$ cat src/rtl/tone_seq_pkg.sv
// Shared types and default widths for the tone sequencer and its bus interface.
package tone_seq_pkg;

   localparam int unsigned SeqDepth   = 16;
   localparam int unsigned SeqScaleW  = 6;
   localparam int unsigned SeqDurW    = 16;
   localparam int unsigned SeqTickDiv = 1024;

   typedef enum logic [1:0] {
      StIdle,
      StLoad,
      StPlay
   } seq_state_e;

   typedef struct packed {
      logic [SeqScaleW-1:0] scale;
      logic [SeqDurW-1:0]   dur;
   } entry_t;

endpackage

$ cat src/rtl/tone_sequencer_if.sv
// Control, table-write and generator-facing signals of the tone sequencer.
interface tone_sequencer_if import tone_seq_pkg::*; #(
   parameter int unsigned DEPTH   = SeqDepth,
   parameter int unsigned SCALE_W = SeqScaleW,
   parameter int unsigned DUR_W   = SeqDurW
);
   localparam int unsigned AW = $clog2(DEPTH);

   logic               wr_en;
   logic [AW-1:0]      wr_addr;
   logic [SCALE_W-1:0] wr_scale;
   logic [DUR_W-1:0]   wr_dur;
   logic [AW:0]        length;
   logic               loop_en;
   logic               start;
   logic               stop;
   logic [SCALE_W-1:0] scale_out;
   logic               tone_en;
   logic [AW-1:0]      step_idx;
   logic               busy;
   logic               done;

   modport master (
      output wr_en, wr_addr, wr_scale, wr_dur, length, loop_en, start, stop,
      input  scale_out, tone_en, step_idx, busy, done
   );

   modport slave (
      input  wr_en, wr_addr, wr_scale, wr_dur, length, loop_en, start, stop,
      output scale_out, tone_en, step_idx, busy, done
   );

endinterface

$ cat src/rtl/tick_prescaler.sv
// Modulo-TICK_DIV counter with synchronous clear; tick marks the wrap cycle.
module tick_prescaler import tone_seq_pkg::*; #(
   parameter int unsigned TICK_DIV = SeqTickDiv
) (
   input  logic sysclk,
   input  logic reset,
   input  logic clr,
   output logic tick
);
   localparam int unsigned CW = $clog2(TICK_DIV);

   logic [CW-1:0] cnt_q, cnt_d;

   assign tick = !clr && (cnt_q == CW'(TICK_DIV - 1));

   always_comb begin
      cnt_d = cnt_q + CW'(1);
      if (clr || tick) begin
         cnt_d = '0;
      end
   end

   always_ff @(posedge sysclk) begin
      if (reset) begin
         cnt_q <= '0;
      end else begin
         cnt_q <= cnt_d;
      end
   end

endmodule

$ cat src/rtl/tone_sequencer.sv
// Plays a programmed table of (scale, duration) entries into the square-wave generator,
// one LOAD cycle per entry followed by dur*TICK_DIV PLAY cycles, optionally looping.
module tone_sequencer import tone_seq_pkg::*; #(
   parameter int unsigned DEPTH    = SeqDepth,
   parameter int unsigned SCALE_W  = SeqScaleW,
   parameter int unsigned DUR_W    = SeqDurW,
   parameter int unsigned TICK_DIV = SeqTickDiv
) (
   input logic             sysclk,
   input logic             reset,
   tone_sequencer_if.slave bus
);
   localparam int unsigned AW = $clog2(DEPTH);
   localparam int unsigned LW = AW + 1;

   seq_state_e         state_q, state_d;
   logic [LW-1:0]      len_q, len_d;
   logic [AW-1:0]      idx_q, idx_d;
   logic [SCALE_W-1:0] cur_scale_q, cur_scale_d;
   logic [DUR_W-1:0]   cur_dur_q, cur_dur_d;
   logic [DUR_W-1:0]   tick_cnt_q, tick_cnt_d;
   logic               done_q, done_d;
   logic               tick, entry_end, last_entry;
   entry_t             tbl_q [DEPTH];
   entry_t             rd_entry;

   // Table has no reset; a LOAD colliding with a write sees the pre-write entry.
   always_ff @(posedge sysclk) begin
      if (bus.wr_en) begin
         tbl_q[bus.wr_addr] <= '{scale: bus.wr_scale, dur: bus.wr_dur};
      end
   end

   assign rd_entry = tbl_q[idx_q];

   tick_prescaler #(
      .TICK_DIV(TICK_DIV)
   ) u_prescaler (
      .sysclk(sysclk),
      .reset (reset),
      .clr   (state_q != StPlay),
      .tick  (tick)
   );

   assign entry_end  = tick && (tick_cnt_q == cur_dur_q - DUR_W'(1));
   assign last_entry = (LW'(idx_q) + LW'(1)) >= len_q;

   always_comb begin
      state_d     = state_q;
      len_d       = len_q;
      idx_d       = idx_q;
      cur_scale_d = cur_scale_q;
      cur_dur_d   = cur_dur_q;
      tick_cnt_d  = tick_cnt_q;
      done_d      = 1'b0;

      unique case (state_q)
         StIdle: begin
            // Cleared so the first LOAD of a run holds a silent output.
            cur_scale_d = '0;
            if (bus.start && !bus.stop && (bus.length != '0)) begin
               len_d   = (bus.length > LW'(DEPTH)) ? LW'(DEPTH) : bus.length;
               idx_d   = '0;
               state_d = StLoad;
            end
         end
         StLoad: begin
            cur_scale_d = rd_entry.scale;
            cur_dur_d   = (rd_entry.dur == '0) ? DUR_W'(1) : rd_entry.dur;
            tick_cnt_d  = '0;
            state_d     = StPlay;
         end
         StPlay: begin
            if (tick) begin
               tick_cnt_d = tick_cnt_q + DUR_W'(1);
            end
            if (entry_end) begin
               if (!last_entry) begin
                  idx_d   = idx_q + AW'(1);
                  state_d = StLoad;
               end else if (bus.loop_en) begin
                  idx_d   = '0;
                  state_d = StLoad;
               end else begin
                  state_d = StIdle;
                  done_d  = 1'b1;
               end
            end
         end
         default: state_d = StIdle;
      endcase

      if (bus.stop) begin
         state_d = StIdle;
         done_d  = 1'b0;
      end
   end

   always_ff @(posedge sysclk) begin
      if (reset) begin
         state_q     <= StIdle;
         len_q       <= '0;
         idx_q       <= '0;
         cur_scale_q <= '0;
         cur_dur_q   <= '0;
         tick_cnt_q  <= '0;
         done_q      <= 1'b0;
      end else begin
         state_q     <= state_d;
         len_q       <= len_d;
         idx_q       <= idx_d;
         cur_scale_q <= cur_scale_d;
         cur_dur_q   <= cur_dur_d;
         tick_cnt_q  <= tick_cnt_d;
         done_q      <= done_d;
      end
   end

   // During LOAD cur_scale_q still carries the previous note, so the output never glitches.
   always_comb begin
      bus.scale_out = '0;
      bus.tone_en   = 1'b0;
      bus.step_idx  = '0;
      if (state_q != StIdle) begin
         bus.scale_out = cur_scale_q;
         bus.tone_en   = (cur_scale_q != '0);
         bus.step_idx  = idx_q;
      end
   end

   assign bus.busy = (state_q != StIdle);
   assign bus.done = done_q;

endmodule

$ cat src/flat_wrapper.sv
// flat-port wrapper written by rule: the top's interface ports become plain ports
module tone_sequencer_flat import tone_seq_pkg::*;
#(
   parameter int unsigned DEPTH    = SeqDepth,
   parameter int unsigned SCALE_W  = SeqScaleW,
   parameter int unsigned DUR_W    = SeqDurW,
   parameter int unsigned TICK_DIV = SeqTickDiv
)
  (sysclk, reset, bus_wr_en, bus_wr_addr, bus_wr_scale, bus_wr_dur, bus_length, bus_loop_en, bus_start, bus_stop, bus_scale_out, bus_tone_en, bus_step_idx, bus_busy, bus_done);
  tone_sequencer_if #(.DEPTH(DEPTH), .SCALE_W(SCALE_W), .DUR_W(DUR_W)) bus_i ();
  input logic sysclk;
  input logic reset;
  input wire logic [$bits(bus_i.wr_en)-1:0] bus_wr_en;
  input wire logic [$bits(bus_i.wr_addr)-1:0] bus_wr_addr;
  input wire logic [$bits(bus_i.wr_scale)-1:0] bus_wr_scale;
  input wire logic [$bits(bus_i.wr_dur)-1:0] bus_wr_dur;
  input wire logic [$bits(bus_i.length)-1:0] bus_length;
  input wire logic [$bits(bus_i.loop_en)-1:0] bus_loop_en;
  input wire logic [$bits(bus_i.start)-1:0] bus_start;
  input wire logic [$bits(bus_i.stop)-1:0] bus_stop;
  output wire logic [$bits(bus_i.scale_out)-1:0] bus_scale_out;
  output wire logic [$bits(bus_i.tone_en)-1:0] bus_tone_en;
  output wire logic [$bits(bus_i.step_idx)-1:0] bus_step_idx;
  output wire logic [$bits(bus_i.busy)-1:0] bus_busy;
  output wire logic [$bits(bus_i.done)-1:0] bus_done;
  assign bus_i.wr_en = bus_wr_en;
  assign bus_i.wr_addr = bus_wr_addr;
  assign bus_i.wr_scale = bus_wr_scale;
  assign bus_i.wr_dur = bus_wr_dur;
  assign bus_i.length = bus_length;
  assign bus_i.loop_en = bus_loop_en;
  assign bus_i.start = bus_start;
  assign bus_i.stop = bus_stop;
  assign bus_scale_out = bus_i.scale_out;
  assign bus_tone_en = bus_i.tone_en;
  assign bus_step_idx = bus_i.step_idx;
  assign bus_busy = bus_i.busy;
  assign bus_done = bus_i.done;
  tone_sequencer #(.DEPTH(DEPTH), .SCALE_W(SCALE_W), .DUR_W(DUR_W), .TICK_DIV(TICK_DIV)) u_core (.sysclk(sysclk), .reset(reset), .bus(bus_i));
endmodule
$ cat config.mk
export PLATFORM = asap7
export DESIGN_NAME = tone_sequencer_flat
export DESIGN_NICKNAME = d
export VERILOG_FILES = /design/src/rtl/tone_seq_pkg.sv /design/src/rtl/tone_sequencer_if.sv /design/src/rtl/tick_prescaler.sv /design/src/rtl/tone_sequencer.sv /design/src/flat_wrapper.sv
export SDC_FILE = /design/constraint.sdc
export NUM_CORES = 1
export LEC_CHECK = 0
export BUFFER_PORTS_ARGS = -buffer_cell BUFx4_ASAP7_75t_R
export CAP_MARGIN = 20
export CORE_MARGIN = 1
export CORE_UTILIZATION = 66
export CORNER = BC
export DETAILED_ROUTE_END_ITERATION = 10
export PLACE_DENSITY = 0.95
export SYNTH_ARGS = -nofsm -noshare
export SYNTH_HDL_FRONTEND = slang
export SYNTH_SLANG_ARGS = --single-unit
$ cat constraint.sdc
# times in ps, capacitances in fF
create_clock -name sysclk -period 690 [get_ports sysclk]
set_clock_uncertainty 20 [all_clocks]
set_input_delay 138 -clock sysclk [delete_from_list [all_inputs] [get_ports sysclk]]
set_output_delay 138 -clock sysclk [all_outputs]
set_load 1 [all_outputs]
==> run summary, run 1 <==
clock power share = 0.269
GRT overflow = 0
crit share post-route = 0.757
CTS Root Buffer Type = BUFx4
remaining antenna violation count = 0
Worst path slowest cell = DFFHQNx3
synthesis-stage register bit count = 416
I/O Buffers = 49
via count = 19.2k
Pint = 2.00 mW
sequential standard cell area = 121 sq um
vias in the first global route = 17.4k
WP data required = 732 ps
Min Hold Slack = 20.1 ps
DRT Wirelength = 5590 um
violated checks = max-slew violations
Clock Tree Buf Depth = 3
crit path DAT = 564 ps
M4 WL = 750 um
first-pass GRT wire length = 8710 um
final hold vios = 0
register clock-pin slew on the reported worst setup and hold paths = 12 ps
Die Wd = 22.8 um
crit path kind = reg2reg
number of DRC markers in iteration 0 = 572
Setup TNS = 0 ps
clk sinks = 416
sequential power share = 0.511
Area Growth Syn to Fin = 3.32%
Ports = 50
WL/cell = 2.33 um
DR vias/cell = 8.03
CTS tree = done
worst-path maximum fanout = 128
Cells after Synth = 2284
footprint of the multi-input gates = 142 sq um
DRC = 0
Cell Area, Synth = 284 sq um
GRT Util Overall = 0.129
switching share of power = 0.263
post-DP HPWL = 3280 um
number of diodes = 0
Leak = 179 nW
Worst Max-Slew Pin Slew = 470 ps
M3 wire len = 2770 um
Power Density = 9250 nW/um^2
Synth area leaders = DFFHQNx1, AO21x1, NOR2x1
initial core utilization = 0.670
outcome = complete, but fails checks
post-CTS sizing = 0
crit path time final = 522 ps
Post-Syn Nets = 2321
f_max = 1.91 GHz
Max Cap Viol = 0
crit-path max cell delay = 89 ps
unrepaired setup endpoints after global routing = false
GPL Wtd Cong = 0.563
Power, Total = 2.72 mW
final setup vio count = 0
share of the synthesized area in the top cell type = 0.426
Slew headroom = -0.470
CTS Buf Count = 47
most used cell, CP = OR4x1
H-tree depth = 2
Sw Pwr = 0.715 mW
Pins Over Slew Limit = 87
share of post-route cells with drive strength above 1 = 0.197
CP Launch Type = flop
row count = 76
largest net degree at the start of global routing = 129
first drt pass iteration count = 4
nets@finish = 2252
Synth warnings = 1
logic gate share of total power = 0.220
Setup Fix Bufs, Post-CTS = 0
Hold Path Class = reg2reg
average size of a mapped cell = 0.125 sq um
crit path cell chain = BUFx6f, OA211x2, OR3x1, AND3x1, AO21x1, OR4x1, OR4x1, AOI221x1
fill count = 1876
die height = 22.8 um
Synth area leader = DFFHQNx1
Worst VDD drop = 2.96 mV
Die ar. = 518 sq um
sequential-to-total area share from yosys stat = 0.426
Critical Path Sink Type = flop
worst-skew pair later-pin latency = 79 ps
WL M2 = 1920 um
Core ar. = 424 sq um
CTS Hold Bufs = 0
Yosys cell types = 32
[cell usage after synthesis]
cell and instances:
AO21x1 418, DFFHQNx1 416, OAI21x1 26, OAI22x1 9, OR4x2 1, AND5x1 4
OR3x1 71, MAJx2 1, NOR3x1 5, AO32x1 1, AOI22x1 1, BUFx2 181
NOR2x1 376, NAND2x1 194, AOI211x1 2, AND2x2 33, OA211x2 182, AND4x1 12
BUFx3 1, AND2x4 1, INVx1 187, AO31x2 1, AND3x1 63, AOI221x1 1
XNOR2x2 10, AO221x1 2, OR4x1 8, OR2x2 27, OR5x1 6, XOR2x2 14
OA21x2 28, AOI21x1 2
[placed cells by master, fill, tap and decap left out, types with 2 or more instances in the layout]
cell type | netlist | final
AND2x2 | 33 | 33
AND3x1 | 63 | 63
AND4x1 | 12 | 12
AND5x1 | 4 | 4
AO21x1 | 418 | 418
AO221x1 | 2 | 2
AOI211x1 | 2 | 2
AOI21x1 | 2 | 2
BUFx12 | 0 | 4
BUFx2 | 181 | 10
BUFx3 | 1 | 10
BUFx4 | 0 | 54
BUFx4f | 0 | 12
BUFx6f | 0 | 4
BUFx8 | 0 | 44
DFFHQNx1 | 416 | 414
INVx1 | 187 | 186
INVx6 | 0 | 2
NAND2x1 | 194 | 194
NOR2x1 | 376 | 376
NOR3x1 | 5 | 5
OA211x2 | 182 | 182
OA21x2 | 28 | 28
OAI21x1 | 26 | 26
OAI22x1 | 9 | 9
OR2x2 | 27 | 27
OR3x1 | 71 | 71
OR4x1 | 8 | 8
OR5x1 | 6 | 6
XNOR2x2 | 10 | 10
XOR2x2 | 14 | 14
[final cells by class]
class	instances	share of cell area
inverters	187	0.0279
multi-input cells	1499	0.482
clock buffers	75	0.0384
repair buffers	64	0.0227
flip-flops and latches	416	0.413
well taps	152	0.0151
clock inverters	3	0.00104
[through the flow]
| step | instances | instance area (sq um) | util | setup slack (ps) |
|---|---|---|---|---|
| final | 2396 | 294 | 0.692 | 168 |
| after floorplan | 2284 | 284 | - | 365 |
| after global placement | 2316 | 282 | 0.664 | 273 |
| after CTS | 2396 | 294 | 0.692 | 258 |
| after global routing | 2396 | 294 | 0.692 | 235 |
| after detailed placement | 2318 | 282 | 0.665 | 269 |
[power groups by stage]
stage               Sequential, mW  Combinational, mW  Clock [mW]
detailed placement            1.41              0.588           0
floorplan                     1.40              0.541           0
finish                        1.39              0.598       0.732
global route                  1.40              0.623       0.760
CTS                           1.39              0.593       0.732
global placement              1.41              0.577           0
[path summary, 6_finish.rpt]
check | start | end | slack [ps] | depth (start not counted)
setup / recovery | flop | u_core.cur_dur_q[0] | 168 | 8
hold reg to reg | u_core.cur_scale_q[4] | u_core.cur_scale_q[4] | 20 | 1
hold / removal | u_core.cur_scale_q[4] | u_core.cur_scale_q[4] | 20 | 1
setup reg to reg | flop | u_core.cur_dur_q[0] | 168 | 8
[sequential cells by signal (all words and copies together), names as in the netlist, named ones only]
register                  count
u_core.idx_q                  4
u_core.len_q                  5
u_core.tick_cnt_q            16
u_core.u_prescaler.cnt_q     10
u_core.state_q                2
u_core.cur_scale_q            6
u_core.cur_dur_q             16
u_core.bus.done               1
u_core.tbl_q                352
[worst max-delay path, delay by kind of cell, from the launching register on]
kind / cells / cell delay [ps]
flops: 1 / 89
simple gates: 4 / 88
buf+inv: 1 / 42
compound gates: 3 / 116
[per-layer routing]
layer / up-vias / GRT usage / part of all wire
M1: 7460 / - / -
M2: 10300 / 0.296 / 0.34
M3: 1329 / 0.270 / 0.50
M4: 149 / 0.0348 / 0.13
M5: 4 / 0.0242 / 0.025
M6: 0 / 0 / 0.00072
M7: - / 0 / 0
[logic make-up after synthesis]
logic type,Yosys count,share of synthesized area
AND/OR/NAND/NOR,801,0.250
XOR/XNOR,24,0.0135
AO/OA/AOI/OAI,673,0.234
flip-flops,416,0.426
adder cells (fa/ha/maj),1,0.000461
buffers and inverters,369,0.0755
Note: power is estimated with default switching activity, not from simulation.
==> inputs of run 2 (changes only) <==
--- a/config.mk
+++ b/config.mk
@@ -5,13 +5,14 @@
 export SDC_FILE = /design/constraint.sdc
 export NUM_CORES = 1
 export LEC_CHECK = 0
+export ABC_AREA = 1
 export BUFFER_PORTS_ARGS = -buffer_cell BUFx4_ASAP7_75t_R
 export CAP_MARGIN = 20
 export CORE_MARGIN = 1
-export CORE_UTILIZATION = 66
+export CORE_UTILIZATION = 57
 export CORNER = BC
 export DETAILED_ROUTE_END_ITERATION = 10
-export PLACE_DENSITY = 0.95
+export PLACE_DENSITY = 0.88
 export SYNTH_ARGS = -nofsm -noshare
 export SYNTH_HDL_FRONTEND = slang
 export SYNTH_SLANG_ARGS = --single-unit
==> constraint.sdc (replaced) <==
# times in ps, capacitances in fF
create_clock -name sysclk -period 450 [get_ports sysclk]
set_clock_uncertainty 20 [all_clocks]
set_input_delay 90 -clock sysclk [delete_from_list [all_inputs] [get_ports sysclk]]
set_output_delay 90 -clock sysclk [all_outputs]
set_load 1 [all_outputs]
==> run 2 against run 1 <==
Against the previous run: the run now ends clean; combinational power up 38%; area after synthesis grew 3.4%; core utilization shrank 9.3 points; non-clock buffer count grew 15; clock power rose by 46%; register-to-register slack got worse by 53 ps; setup slack got worse by 53 ps; critical endpoint unchanged; via count increased by 3.2%.
==> run summary, run 2 <==
register clock-pin slew on the reported worst setup and hold paths = 17 ps (was 12 ps)
final setup vio count = 0 (unchanged)
WP buf/inv = 2 (was 1)
DRT Wirelength = 5760 um (was 5590 um)
unrepaired setup endpoints after global routing = false (unchanged)
sequential power share = 0.511 (about the same)
commonest non-fill, non-tap cell in the layout = NAND2x1 (was AO21x1)
crit path DAT = 382 ps (was 564 ps)
number of diodes = 0 (unchanged)
Clock Tree Buf Depth = 3 (unchanged)
post-CTS sizing = 0 (unchanged)
FFs w/ async S/R, synth = 0 (unchanged)
Worst path slowest cell = DFFHQNx3 (unchanged)
Max Cap Viol = 0 (unchanged)
Slew headroom = 0.460 (was -0.470)
Synth area leaders = DFFHQNx1, NAND2x1, OA21x2 (was DFFHQNx1, AO21x1, NOR2x1)
worst-path maximum fanout = 66 (was 128)
GRT overflow = 0 (unchanged)
largest register by flop count = u_core.tbl_q (unchanged)
Sw Pwr = 0.995 mW (was 0.715 mW)
average size of a mapped cell = 0.126 sq um (was 0.125 sq um)
final hold vios = 0 (unchanged)
clock power share = 0.276 (was 0.269)
sequential-to-total area share from yosys stat = 0.412 (was 0.426)
Cell Area, Synth = 294 sq um (was 284 sq um)
count leader, synth = NAND2x1 (was AO21x1)
logic gate share of total power = 0.213 (was 0.220)
GRT Util Overall = 0.112 (was 0.129)
Leak = 192 nW (was 179 nW)
switching share of power = 0.256 (was 0.263)
Worst Max-Slew Pin Slew = 173 ps (was 470 ps)
CTS Buf Count = 21 (was 47)
most used cell, CP = NOR2x1 (was OR4x1)
vias in the first global route = 18.2k (was 17.4k)
CTS Root Buffer Type = BUFx8 (was BUFx4)
Power Density = 12800 nW/um^2 (was 9250 nW/um^2)
initial core utilization = 0.579 (was 0.670)
DRC = 0 (unchanged)
share of the synthesized area in the top cell type = 0.412 (was 0.426)
I/O Buffers = 49 (unchanged)
first drt pass iteration count = 4 (unchanged)
crit share post-route = 0.745 (was 0.757)
crit-path max cell delay = 88 ps (was 89 ps)
via count = 19.9k (was 19.2k)
Setup TNS = 0 ps (unchanged)
clk sinks = 416 (unchanged)
Yosys cell types = 31 (was 32)
post-DP HPWL = 3520 um (was 3280 um)
first-pass GRT wire length = 9150 um (was 8710 um)
CP Launch Type = flop (unchanged)
Synth area leader = DFFHQNx1 (unchanged)
CTS Hold Bufs = 0 (unchanged)
Critical Path Sink Type = flop (unchanged)
number of DRC markers in iteration 0 = 485 (was 572)
WP data required = 497 ps (was 732 ps)
WL/cell = 2.36 um (was 2.33 um)
crit path time final = 335 ps (was 522 ps)
Top Registers = u_core.tbl_q (352), u_core.cur_dur_q (16), u_core.tick_cnt_q (16) (unchanged)
Pint = 2.89 mW (was 2.00 mW)
GPL Wtd Cong = 0.570 (was 0.563)
Post-Syn Nets = 2364 (was 2321)
synthesis-stage register bit count = 416 (unchanged)
outcome = completed (was complete, but fails checks)
remaining antenna violation count = 0 (unchanged)
row count = 83 (was 76)
Hold Path Class = in2reg (was reg2reg)
DR vias/cell = 8.15 (was 8.03)
Synth warnings = 1 (unchanged)
die height = 24.7 um (was 22.8 um)
nets@finish = 2295 (was 2252)
ys flop type = DFFHQNx1 (unchanged)
Pins Over Slew Limit = 0 (was 87)
Cells after Synth = 2327 (was 2284)
fill count = 2374 (was 1876)
Ports = 50 (unchanged)
most frequent cells in the layout = NAND2x1, DFFHQNx1, AO21x1 (was AO21x1, DFFHQNx1, NOR2x1)
synth cell count leaders = NAND2x1, DFFHQNx1, AO21x1 (was AO21x1, DFFHQNx1, NOR2x1)
Min Hold Slack = 20.2 ps (was 20.1 ps)
worst-skew pair later-pin latency = 71 ps (was 79 ps)
largest net degree at the start of global routing = 89 (was 129)
max FFs per register = 352 (unchanged)
crit path cell chain = INVx3, BUFx6f, AO21x1, AO21x1, NAND2x1, OAI21x1, NOR2x1, NOR2x1, NAND3x1, NOR2x1, NAND2x1, AOI21x1 (was BUFx6f, OA211x2, OR3x1, AND3x1, AO21x1, OR4x1, OR4x1, AOI221x1)
Die Wd = 24.7 um (was 22.8 um)
Area Growth Syn to Fin = 3.63% (was 3.32%)
Setup Fix Bufs, Post-CTS = 0 (unchanged)
delay-heaviest family, CP = flip-flops (was compound AO/OA/AOI/OAI gates)
H-tree depth = 1 (was 2)
Core ar. = 508 sq um (was 424 sq um)
Die ar. = 611 sq um (was 518 sq um)
Worst VDD drop = 5.21 mV (was 2.96 mV)
CTS tree = done (unchanged)
crit path kind = reg2reg (unchanged)
f_max = 2.98 GHz (was 1.91 GHz)
share of post-route cells with drive strength above 1 = 0.236 (was 0.197)
-- run 2: routing by layer --
metal  vias to the layer above  wire (um)  track usage
M7                           -          0            0
M6                           0          0            0
M5                           0         86       0.0142
M4                          81        674       0.0196
M3                        1270       2840        0.234
M2                       10900       2160        0.272
M1                        7577          -            -
-- run 2: power groups by stage --
stage	clock network, mW	logic, mW	registers (mW)
floorplan	0	0.762	2.01
global placement	0	0.807	2.03
detailed placement	0	0.819	2.03
CTS	1.07	0.825	1.99
global route	1.11	0.863	2.00
finish	1.07	0.828	1.99
-- run 2: cell families after synthesis --
logic type      share of synthesized area
flops                               0.412
buf+inv                            0.0656
compound gates                      0.298
xor+xnor                           0.0115
simple gates                        0.212
-- run 2: final cells by class --
class | count | area (sq um) | area share
well taps | 166 | 4.84 | 0.0159
repair buffers | 79 | 8.68 | 0.0285
flip-flops and latches | 416 | 121 | 0.398
clock inverters | 3 | 0.248 | 0.000813
clock buffers | 33 | 9.29 | 0.0305
inverters | 156 | 6.90 | 0.0226
multi-input cells | 1584 | 154 | 0.504
-- run 2: path summary, 6_finish.rpt --
path | start | slack [ps] | cells after the start | endpoint
setup / recovery | flop | 115 | 12 | u_core.cur_dur_q[0]
hold / removal | reset | 20 | 2 | u_core.tick_cnt_q[15]
setup reg to reg | flop | 115 | 12 | u_core.cur_dur_q[0]
hold reg to reg | u_core.cur_scale_q[0] | 22 | 1 | u_core.cur_scale_q[0]
-- run 2: metrics by stage --
| stage | utilization | area (sq um) | total power [mW] | setup WS (ps) | std cells |
|---|---|---|---|---|---|
| 6_report | 0.600 | 305 | 3.89 | 115 | 2437 |
| 2_1_floorplan | - | 294 | 2.77 | 158 | 2327 |
| 5_1_grt | 0.600 | 305 | 3.97 | 104 | 2437 |
| 3_5_place_dp | 0.581 | 295 | 2.85 | 123 | 2401 |
| 4_1_cts | 0.600 | 305 | 3.89 | 120 | 2437 |
| 3_3_place_gp | 0.581 | 295 | 2.84 | 126 | 2401 |
==> inputs of run 3 (changes only) <==
==> constraint.sdc (replaced) <==
# times in ps, capacitances in fF
create_clock -name sysclk -period 300 [get_ports sysclk]
set_clock_uncertainty 20 [all_clocks]
set_input_delay 60 -clock sysclk [delete_from_list [all_inputs] [get_ports sysclk]]
set_output_delay 60 -clock sysclk [all_outputs]
set_load 1 [all_outputs]
==> run 3 against run 2 <==
Against the previous run: via count increased by 0.73%; routed wire length increased by 1.8%; cell count increased by 1.8%; fmax increased by 17%; hold slack got worse by 16 ps; setup slack got worse by 100 ps; die area unchanged; power increased by 52%; sequential power increased by 50%; clock power increased by 58%; sequential share of layout area decreased by 0.65 points; critical path depth unchanged; largest power group unchanged.
==> run summary, run 3 (same netlist as run 2, synthesis figures left out) <==
CTS Buf Count = 22 (was 21)
CTS Root Buffer Type = BUFx8 (unchanged)
final hold vios = 0 (unchanged)
number of diodes = 0 (unchanged)
most used cell, CP = OAI21x1 (was NOR2x1)
max FFs per register = 352 (unchanged)
commonest non-fill, non-tap cell in the layout = NAND2x1 (unchanged)
Layout Cells excl Fill = 2481 (was 2437)
Critical Path Sink Type = flop (unchanged)
WL M2 = 2140 um (was 2160 um)
share of post-route cells with drive strength above 1 = 0.251 (was 0.236)
min setup slack post-route = 12.8 ps (was 115 ps)
I/O Buffers = 49 (unchanged)
most frequent cells in the layout = NAND2x1, DFFHQNx1, AO21x1 (unchanged)
Worst VDD drop = 7.71 mV (was 5.21 mV)
crit-path max cell delay = 47 ps (was 88 ps)
Max Cap Viol = 0 (unchanged)
GPL Wtd Cong = 0.559 (was 0.570)
WL/cell = 2.36 um (about the same)
CTS tree = done (unchanged)
crit path DAT = 322 ps (was 382 ps)
DR vias/cell = 8.06 (was 8.15)
Clock Tree Buf Depth = 3 (unchanged)
Pins Over Slew Limit = 0 (unchanged)
WP data required = 335 ps (was 497 ps)
first-pass GRT wire length = 9240 um (was 9150 um)
Die Wd = 24.7 um (unchanged)
Die ar. = 611 sq um (unchanged)
Worst path slowest cell = DFFHQNx1 (was DFFHQNx3)
crit path time final = 287 ps (was 335 ps)
Final Cell Area = 310 sq um (was 305 sq um)
M3 wire len = 2930 um (was 2840 um)
crit path cell chain = NAND2x1, NOR2x2, BUFx3, NAND3x1, OAI21x1, NAND2x1, NOR2x1, OAI21x1, NOR2x1, AOI21x1, OAI21x1, AOI21x1 (was INVx3, BUFx6f, AO21x1, AO21x1, NAND2x1, OAI21x1, NOR2x1, NOR2x1, NAND3x1, NOR2x1, NAND2x1, AOI21x1)
GRT overflow = 0 (unchanged)
Core ar. = 508 sq um (unchanged)
post-DP HPWL = 3470 um (was 3520 um)
largest net degree at the start of global routing = 88 (was 89)
outcome = completed (unchanged)
Worst Max-Slew Pin Slew = 128 ps (was 173 ps)
first drt pass iteration count = 4 (unchanged)
clk sinks = 416 (unchanged)
Ports = 50 (unchanged)
CP Launch Type = flop (unchanged)
Hold Path Class = in2reg (unchanged)
via count = 20.0k (was 19.9k)
worst-path maximum fanout = 8 (was 66)
die height = 24.7 um (unchanged)
register clock-pin slew on the reported worst setup and hold paths = 20 ps (was 17 ps)
Power Density = 19100 nW/um^2 (was 12800 nW/um^2)
M4 WL = 709 um (was 674 um)
GRT Util Overall = 0.114 (was 0.112)
number of DRC markers in iteration 0 = 445 (was 485)
final setup vio count = 0 (unchanged)
f_max = 3.48 GHz (was 2.98 GHz)
H-tree depth = 1 (unchanged)
worst-skew pair later-pin latency = 74 ps (was 71 ps)
initial core utilization = 0.579 (unchanged)
Leak = 198 nW (was 192 nW)
nets@finish = 2339 (was 2295)
delay-heaviest family, CP = simple AND/OR/NAND/NOR gates (was flip-flops)
pre-CTS setup slack = 11.5 ps (was 123 ps)
unrepaired setup endpoints after global routing = false (unchanged)
DRT Wirelength = 5860 um (was 5760 um)
crit path kind = reg2reg (unchanged)
crit share post-route = 0.957 (was 0.745)
row count = 83 (unchanged)
Top Registers = u_core.tbl_q (352), u_core.cur_dur_q (16), u_core.tick_cnt_q (16) (unchanged)
Setup TNS = 0 ps (unchanged)
placed cell areas = 297 sq um (was 295 sq um)
largest register by flop count = u_core.tbl_q (unchanged)
fin util = 0.610 (was 0.600)
DRC = 0 (unchanged)
remaining antenna violation count = 0 (unchanged)
vias in the first global route = 18.2k (about the same)
WP buf/inv = 1 (was 2)
Area Growth Syn to Fin = 5.38% (was 3.63%)
Slew headroom = 0.599 (was 0.460)
dpl cells = 2415 (was 2401)
run 3: report_power, final:
part	internal [mW]	switching, mW
Sequential	2.72	0.261
Combinational	0.750	0.507
Clock	0.920	0.770
run 3: worst paths after layout:
check | startpoint | endpoint | slack (ps) | cells after the start
max | u_core.cur_dur_q[3] | flop | 13 | 12
min | bus_wr_scale[3] | u_core.tbl_q[10][19] | 4 | 3
max reg2reg | u_core.cur_dur_q[3] | flop | 13 | 12
min reg2reg | u_core.cur_dur_q[6] | u_core.cur_dur_q[6] | 21 | 1
run 3: through the flow:
| stage | hold slack (ps) | power [mW] |
|---|---|---|
| 3_5_place_dp | 19.8 | 4.28 |
| 5_1_grt | 1.55 | 6.05 |
| 4_1_cts | 0.132 | 5.92 |
| 6_report | 4.01 | 5.92 |
| 3_3_place_gp | 20.3 | 4.25 |
| 2_1_floorplan | 17.8 | 4.16 |
run 3: final cells by class:
class	instances	area (sq um)
Fill cell	2344	198
Multi-Input combinational cell	1584	154
Sequential cell	416	121
Timing Repair Buffer	122	12.9
Clock buffer	32	9.46
Inverter	156	6.90
Tap cell	166	4.84
Clock inverter	5	0.962
run 3: repair_timing:
action	CTS	global route
endpoints found under the setup margin	0	7
setup buffers	0	1
hold buffers	27	1
gates resized for setup	0	1
endpoints found under the hold margin	296	1
run 3: tightest hold or removal path, delay by kind of cell:
family	cells	cell delay [ps]
buffers and inverters	2	33
AOI/OAI and AO/OA	1	18
run 3: metal layers:
layer,GRT usage,share of wire,vias up
M7,0,0,-
M2,0.278,0.36,10900
M3,0.240,0.50,1320
M1,-,-,7665
M5,0.0141,0.014,0
M4,0.0175,0.12,75
M6,0,0,0
